## src/rtl/pwm_pkg.sv

```systemverilog
// Shared definitions for the PWM generator/capture pair: common counter
// resolution, capture FSM states and the capture debug view.
package pwm_pkg;

   localparam int CNT_W_DEFAULT = 16;

   typedef enum logic [1:0] {
      IDLE = 2'd0,
      ARM  = 2'd1,
      MEAS = 2'd2
   } cap_state_t;

   typedef struct packed {
      cap_state_t state;
      logic       sync;
      logic       rise;
      logic       fall;
   } cap_dbg_t;

endpackage

```

## src/rtl/pwm_capture_if.sv

```systemverilog
// Signal bundle between a PWM capture block and its user.
// valid is a one-cycle strobe with no ready/backpressure: duty and period are
// meaningful only in the cycle valid=1 and hold afterwards until the next strobe.
interface pwm_capture_if #(
   parameter int CNT_W = pwm_pkg::CNT_W_DEFAULT
);
   logic             enable;
   logic             pwm_in;
   logic [CNT_W-1:0] duty;
   logic [CNT_W-1:0] period;
   logic             valid;
   logic             stuck;

   modport master (
      output enable, pwm_in,
      input  duty, period, valid, stuck
   );

   modport slave (
      input  enable, pwm_in,
      output duty, period, valid, stuck
   );
endinterface

```

## src/rtl/edge_sync.sv

```systemverilog
// Multi-flop synchronizer for an asynchronous input followed by a delay flop,
// giving the synchronized level and single-cycle rise/fall pulses.
module edge_sync #(
   parameter int STAGES = 2
) (
   input  logic clk,
   input  logic rst,
   input  logic d,
   output logic sync,
   output logic rise,
   output logic fall
);
   logic [STAGES-1:0] sr;
   logic              prev;

   always_ff @(posedge clk) begin
      if (rst) begin
         sr   <= '0;
         prev <= 1'b0;
      end else begin
         sr   <= {sr[STAGES-2:0], d};
         prev <= sr[STAGES-1];
      end
   end

   assign sync = sr[STAGES-1];
   assign rise = sync & ~prev;
   assign fall = ~sync & prev;
endmodule

```

## src/rtl/pwm_capture.sv

```systemverilog
// Measures high time and period of an asynchronous PWM input in clk cycles,
// producing one duty/period result per rising-edge-to-rising-edge period.
module pwm_capture import pwm_pkg::*; #(
   parameter int CNT_W       = CNT_W_DEFAULT,
   parameter int SYNC_STAGES = 2
) (
   input  logic         clk,
   input  logic         rst,
   pwm_capture_if.slave ifc,
   output cap_dbg_t     dbg
);
   localparam logic [CNT_W-1:0] CNT_ONE = CNT_W'(1);
   localparam logic [CNT_W-1:0] CNT_MAX = '1;

   cap_state_t       state, state_nx;
   logic             sync, rise, fall;
   logic [CNT_W-1:0] hi_cnt, per_cnt;
   logic [CNT_W-1:0] duty, period;
   logic             valid, stuck;
   logic             cnt_clr, cnt_load, cnt_inc, emit, sat;

   edge_sync #(.STAGES(SYNC_STAGES)) u_sync (
      .clk  (clk),
      .rst  (rst),
      .d    (ifc.pwm_in),
      .sync (sync),
      .rise (rise),
      .fall (fall)
   );

   always_ff @(posedge clk) begin
      if (rst) state <= IDLE;
      else     state <= state_nx;
   end

   // Disable beats everything, including a rise in the same cycle.
   always_comb begin
      state_nx = state;
      cnt_clr  = 1'b0;
      cnt_load = 1'b0;
      cnt_inc  = 1'b0;
      emit     = 1'b0;
      sat      = 1'b0;
      if (!ifc.enable) begin
         state_nx = IDLE;
         cnt_clr  = 1'b1;
      end else begin
         case (state)
            IDLE: begin
               state_nx = ARM;
               cnt_clr  = 1'b1;
            end
            ARM: begin
               if (rise) begin
                  state_nx = MEAS;
                  cnt_load = 1'b1;
               end else begin
                  cnt_clr = 1'b1;
               end
            end
            MEAS: begin
               if (rise) begin
                  emit     = 1'b1;
                  cnt_load = 1'b1;
               end else if (per_cnt == CNT_MAX) begin
                  sat      = 1'b1;
                  state_nx = ARM;
                  cnt_clr  = 1'b1;
               end else begin
                  cnt_inc = 1'b1;
               end
            end
            default: begin
               state_nx = IDLE;
               cnt_clr  = 1'b1;
            end
         endcase
      end
   end

   // The cycle carrying the rise is the first cycle of the new period.
   always_ff @(posedge clk) begin
      if (rst || cnt_clr) begin
         hi_cnt  <= '0;
         per_cnt <= '0;
      end else if (cnt_load) begin
         hi_cnt  <= CNT_ONE;
         per_cnt <= CNT_ONE;
      end else if (cnt_inc) begin
         hi_cnt  <= hi_cnt + {{(CNT_W-1){1'b0}}, sync};
         per_cnt <= per_cnt + CNT_ONE;
      end
   end

   always_ff @(posedge clk) begin
      if (rst) begin
         duty   <= '0;
         period <= '0;
         valid  <= 1'b0;
         stuck  <= 1'b0;
      end else begin
         valid <= emit;
         if (emit) begin
            duty   <= hi_cnt;
            period <= per_cnt;
            stuck  <= 1'b0;
         end else if (sat) begin
            stuck <= 1'b1;
         end
      end
   end

   assign ifc.duty   = duty;
   assign ifc.period = period;
   assign ifc.valid  = valid;
   assign ifc.stuck  = stuck;
   assign dbg        = '{state: state, sync: sync, rise: rise, fall: fall};
endmodule

```

## src/flat_wrapper.sv

```systemverilog
// flat-port wrapper written by rule: the top's interface ports become plain ports
module pwm_capture_flat import pwm_pkg::*;
#(
   parameter int CNT_W       = CNT_W_DEFAULT,
   parameter int SYNC_STAGES = 2
)
  (clk, rst, dbg, ifc_enable, ifc_pwm_in, ifc_duty, ifc_period, ifc_valid, ifc_stuck);
  pwm_capture_if #(.CNT_W(CNT_W)) ifc_i ();
  input  logic clk;
  input  logic rst;
  output cap_dbg_t dbg;
  input wire logic [$bits(ifc_i.enable)-1:0] ifc_enable;
  input wire logic [$bits(ifc_i.pwm_in)-1:0] ifc_pwm_in;
  output wire logic [$bits(ifc_i.duty)-1:0] ifc_duty;
  output wire logic [$bits(ifc_i.period)-1:0] ifc_period;
  output wire logic [$bits(ifc_i.valid)-1:0] ifc_valid;
  output wire logic [$bits(ifc_i.stuck)-1:0] ifc_stuck;
  assign ifc_i.enable = ifc_enable;
  assign ifc_i.pwm_in = ifc_pwm_in;
  assign ifc_duty = ifc_i.duty;
  assign ifc_period = ifc_i.period;
  assign ifc_valid = ifc_i.valid;
  assign ifc_stuck = ifc_i.stuck;
  pwm_capture #(.CNT_W(CNT_W), .SYNC_STAGES(SYNC_STAGES)) u_core (.clk(clk), .rst(rst), .ifc(ifc_i), .dbg(dbg));
endmodule
```

## config.mk

```make
export PLATFORM = asap7
export DESIGN_NAME = pwm_capture_flat
export DESIGN_NICKNAME = d
export VERILOG_FILES = /design/src/rtl/pwm_pkg.sv /design/src/rtl/pwm_capture_if.sv /design/src/rtl/edge_sync.sv /design/src/rtl/pwm_capture.sv /design/src/flat_wrapper.sv
export SDC_FILE = /design/constraint.sdc
export NUM_CORES = 1
export LEC_CHECK = 0
export BUFFER_PORTS_ARGS = -buffer_cell BUFx2_ASAP7_75t_R
export CORE_UTILIZATION = 30
export CORNER = WC
export DETAILED_ROUTE_END_ITERATION = 10
export MAX_ROUTING_LAYER = M5
export PLACE_DENSITY_LB_ADDON = 0.1
export SLEW_MARGIN = 5
export SYNTH_ARGS = -nofsm -noshare
export SYNTH_HDL_FRONTEND = slang
export SYNTH_SLANG_ARGS = --single-unit
```

## constraint.sdc

```tcl
# times in ps, capacitances in fF
create_clock -name clk -period 1465 [get_ports clk]
set_clock_uncertainty 5 [all_clocks]
set_input_delay 73.25 -clock clk [delete_from_list [all_inputs] [get_ports clk]]
set_output_delay 73.25 -clock clk [all_outputs]
set_load 1 [all_outputs]
```

==> summary.md <==
| Metric | Value |
|---|---|
| Seq/Total Area, Yosys | `44.6%` |
| Post-CTS Setup Inserts | `0` |
| Hold Vio Cnt, Final | `0` |
| CP cell instances | `INVx1 > NAND2x1 > INVx1 > NAND2x1 > BUFx2 > OAI22x1` |
| WP depth | `6` |
| First-pass DRT Iterations | `3` |
| H-tree depth | `3` |
| CP arrival | `645 ps` |
| Cell Area, Synth | `46.4 um^2` |
| Hpwl dp | `614 um` |
| Rel. slew slack | `28.1%` |
| Initial core utilization | `30.9%` |
| R2R Path Start | `u_core.u_sync.sr[1]$_SDFF_PP0_` |
| Most frequent cells in the layout | `DFFHQNx1, INVx1, BUFx2` |
| Area grow syn2layout | `9.71%` |
| Worst-margin pin slew | `230 ps` |
| RSZ-0062 raised after global routing | `no` |
| Reg2Reg Setup Slack | `896 ps` |
| Cell-internal power | `59.7 uW` |
| Synth warn | `1` |
| Startpoint of the worst hold path | `rst` |
| GRT overflow | `0` |
| Final setup fails | `0` |
| Crit. Startpoint | `u_core.u_sync.sr[1]$_SDFF_PP0_` |
| Fin crit period | `569 ps` |
| CTS tree | `done` |
| # rows | `45` |
| Chip height | `14.4 um` |
| Wl on M2 | `392 um` |
| Worst path top cell family by delay | `buffers and inverters` |
| Sw Share | `21.2%` |
| Worst min path class | `in2reg` |
| Number of global-route vias before repair | `2876` |
| Power Dens Cells | `1500 nW/um^2` |
| CP bufs+invs | `3` |
| Global Route Usage Sum | `6.94%` |
| DR WL M3 | `397 um` |
| Via count | `2954` |
| Crit path kind | `reg2reg` |
| Routed wire length | `866 um` |
| Ratio of cells with drive above 1 in the final layout | `30.2%` |
| Setup TNS Final | `0 ps` |
| Die width | `14.4 um` |
| Syn Nets | `343` |
| Yosys cell types | `32` |
| Final Max Slew Viols | `0` |
| First-pass GRT wire length | `1.39 mm` |
| Drt drc | `0` |
| Routed Antenna Nets | `0` |
| Most common cell after layout, fill and taps aside | `DFFHQNx1` |
| Worst path required time | `1541 ps` |
| Peak VDD IR | `0.000342 V` |
| R2r endpoint | `u_core.ifc.period[6]$_SDFFE_PP0P_` |
| CP max stage delay | `139 ps` |
| Port Buf Inserts | `42` |
| IO Pins | `43` |
| Leak | `0.619 uW` |
| Post-Synthesis Cells | `339` |
| Largest net degree at the start of global routing | `27` |
| Slowest cell on the critical path | `BUFx2` |
| Worst-path clk slew | `31 ps` |
| CP endpoint kind | `flip-flop` |
| Largest fanout on the critical path | `22` |
| Clk pwr share | `37.4%` |
| CTS Buf Count | `9` |
| Crit start category | `flip-flop` |
| Die area | `208 um^2` |
| #FFs+latches synth | `71` |
| Max frequency | `1.76 GHz` |
| Starting DRT DRC Count | `43` |
| Crit share post-route | `38.9%` |
| Vias per inst | `6.51` |
| WHS Path Cells | `3` |
| Gate power share | `3.1%` |
| Average wire per standard cell | `1.91 um` |
| Max Cap Viol | `0` |
| GPL Wtd Cong | `0.542` |
| Sequential share of power | `59.5%` |
| CTS root buf | `BUFx4` |
| Layout Nets | `364` |
| Syn Area/Cell | `0.137 um^2` |
| Antenna diodes | `0` |
| Core ar. | `150 um^2` |
| Critical Path End | `u_core.ifc.period[6]$_SDFFE_PP0P_` |
| Sw Pwr | `16.2 uW` |
| M4 WL | `44 um` |
| CTS sink cnt | `71` |
| Buffer depth of the longest clock path | `2` |
| Status | `complete, no violations` |
| Worst r2r path cells | `6` |
| Worst-Skew Late Latency | `92 ps` |
| Final core utilization | `33.9%` |
[how the worst min path moves through the flow]
stage,end,slack (ps)
finish,u_core.u_sync.prev$_SDFF_PP0_,23
global route,u_core.u_sync.sr[1]$_SDFF_PP0_,17
CTS,u_core.u_sync.sr[0]$_SDFF_PP0_,0.2
detailed placement,u_core.u_sync.sr[1]$_SDFF_PP0_,67
global placement,u_core.u_sync.sr[1]$_SDFF_PP0_,68
floorplan,u_core.u_sync.prev$_SDFF_PP0_,61
[per-layer routing]
layer	share of wire, %	GRT usage [%]	up-vias
M6	0	-	0
M3	46	9.73	104
M7	0	-	-
M5	3.6	2.59	0
M2	45	12.3	1606
M4	5.1	1.66	42
M1	-	-	1202
[metrics by stage]
stage                     worst slack [ps]  power, uW  std cells  area, um^2  hold slack [ps]
after floorplan                        974       49.3        339        46.4             61.0
after global placement                 897       49.6        437        49.2             68.0
after detailed placement               897       49.6        437        49.2             67.1
after CTS                              888       77.4        453        50.8            0.227
after global routing                   860       79.0        454        50.9             17.2
final                                  896       76.5        454        50.9             23.2
[cell usage after synthesis]
master    count  area, um^2
AND4x2        1       0.117
AND2x2        7       0.612
AO211x2       3       0.700
AND5x1        3       0.350
OR4x1         7       0.714
OA211x2      16        1.87
AND4x1        3       0.306
INVx1        55        2.41
OA31x2        1       0.219
BUFx6f        4       0.583
AO21x1       10       0.875
OR5x1         3       0.350
OR4x2         3       0.350
OR5x2         1       0.131
OA21x2        4       0.408
OAI22x1      32        4.67
OR3x1        19        1.66
AOI211x1      2       0.350
DFFHQNx1     71        20.7
AND3x1       12        1.05
OAI21x1      15        1.75
NAND2x1       5       0.437
BUFx3         1      0.0875
BUFx2        29        2.11
BUFx5         1       0.117
BUFx4f        1       0.117
OR2x2         9       0.787
AO31x2        3       0.700
NOR2x1       11       0.962
NOR3x1        2       0.321
AO32x1        1       0.117
AOI21x1       4       0.467
[area by class of cell]
class | instances | area (um^2)
multi-input cells | 177 | 20.3
clock buffers | 15 | 1.53
fillers | 754 | 99.3
inverters | 55 | 2.41
repair buffers | 46 | 3.35
flip-flops and latches | 71 | 20.7
well taps | 90 | 2.62
[worst register-to-register path, stage by stage, from the launching register on]
cell and delay, ps:
DFFHQNx1 121, INVx1 58, NAND2x1 47, INVx1 39, NAND2x1 106, BUFx2 139, OAI22x1 45
[power by group through the flow]
stage          sequential [uW]  combinational (uW)  clock, uW
2_1_floorplan             47.2                2.14          0
3_3_place_gp              47.3                2.33          0
3_5_place_dp              47.3                2.32          0
4_1_cts                   45.5                2.36       29.6
5_1_grt                   45.4                2.50       31.0
6_report                  45.5                2.36       28.6
[kinds of logic (layout without fill, tap and decap cells)]
group | Yosys count | count (layout) | share of synthesized area, %
AO/OA/AOI/OAI | 91 | 91 | 26.1
flip-flops | 71 | 71 | 44.6
buffers and inverters | 91 | 116 | 11.7
AND/OR/NAND/NOR | 86 | 86 | 17.6
[flip-flops by register name, indices dropped and copies added, names as in the netlist]
name / cells
u_core.ifc.duty: 16
u_core.u_sync.prev: 1
u_core.ifc.period: 16
u_core.state: 2
u_core.u_sync.sr: 2
u_core.ifc.valid: 1
u_core.hi_cnt: 16
u_core.ifc.stuck: 1
u_core.per_cnt: 16
[what timing repair did]
item | in CTS | in global routing
endpoints found under the hold margin | 2 | 1
gates resized for setup | 0 | 0
hold buffers | 1 | 1
Power figures use the tool's default switching activity.
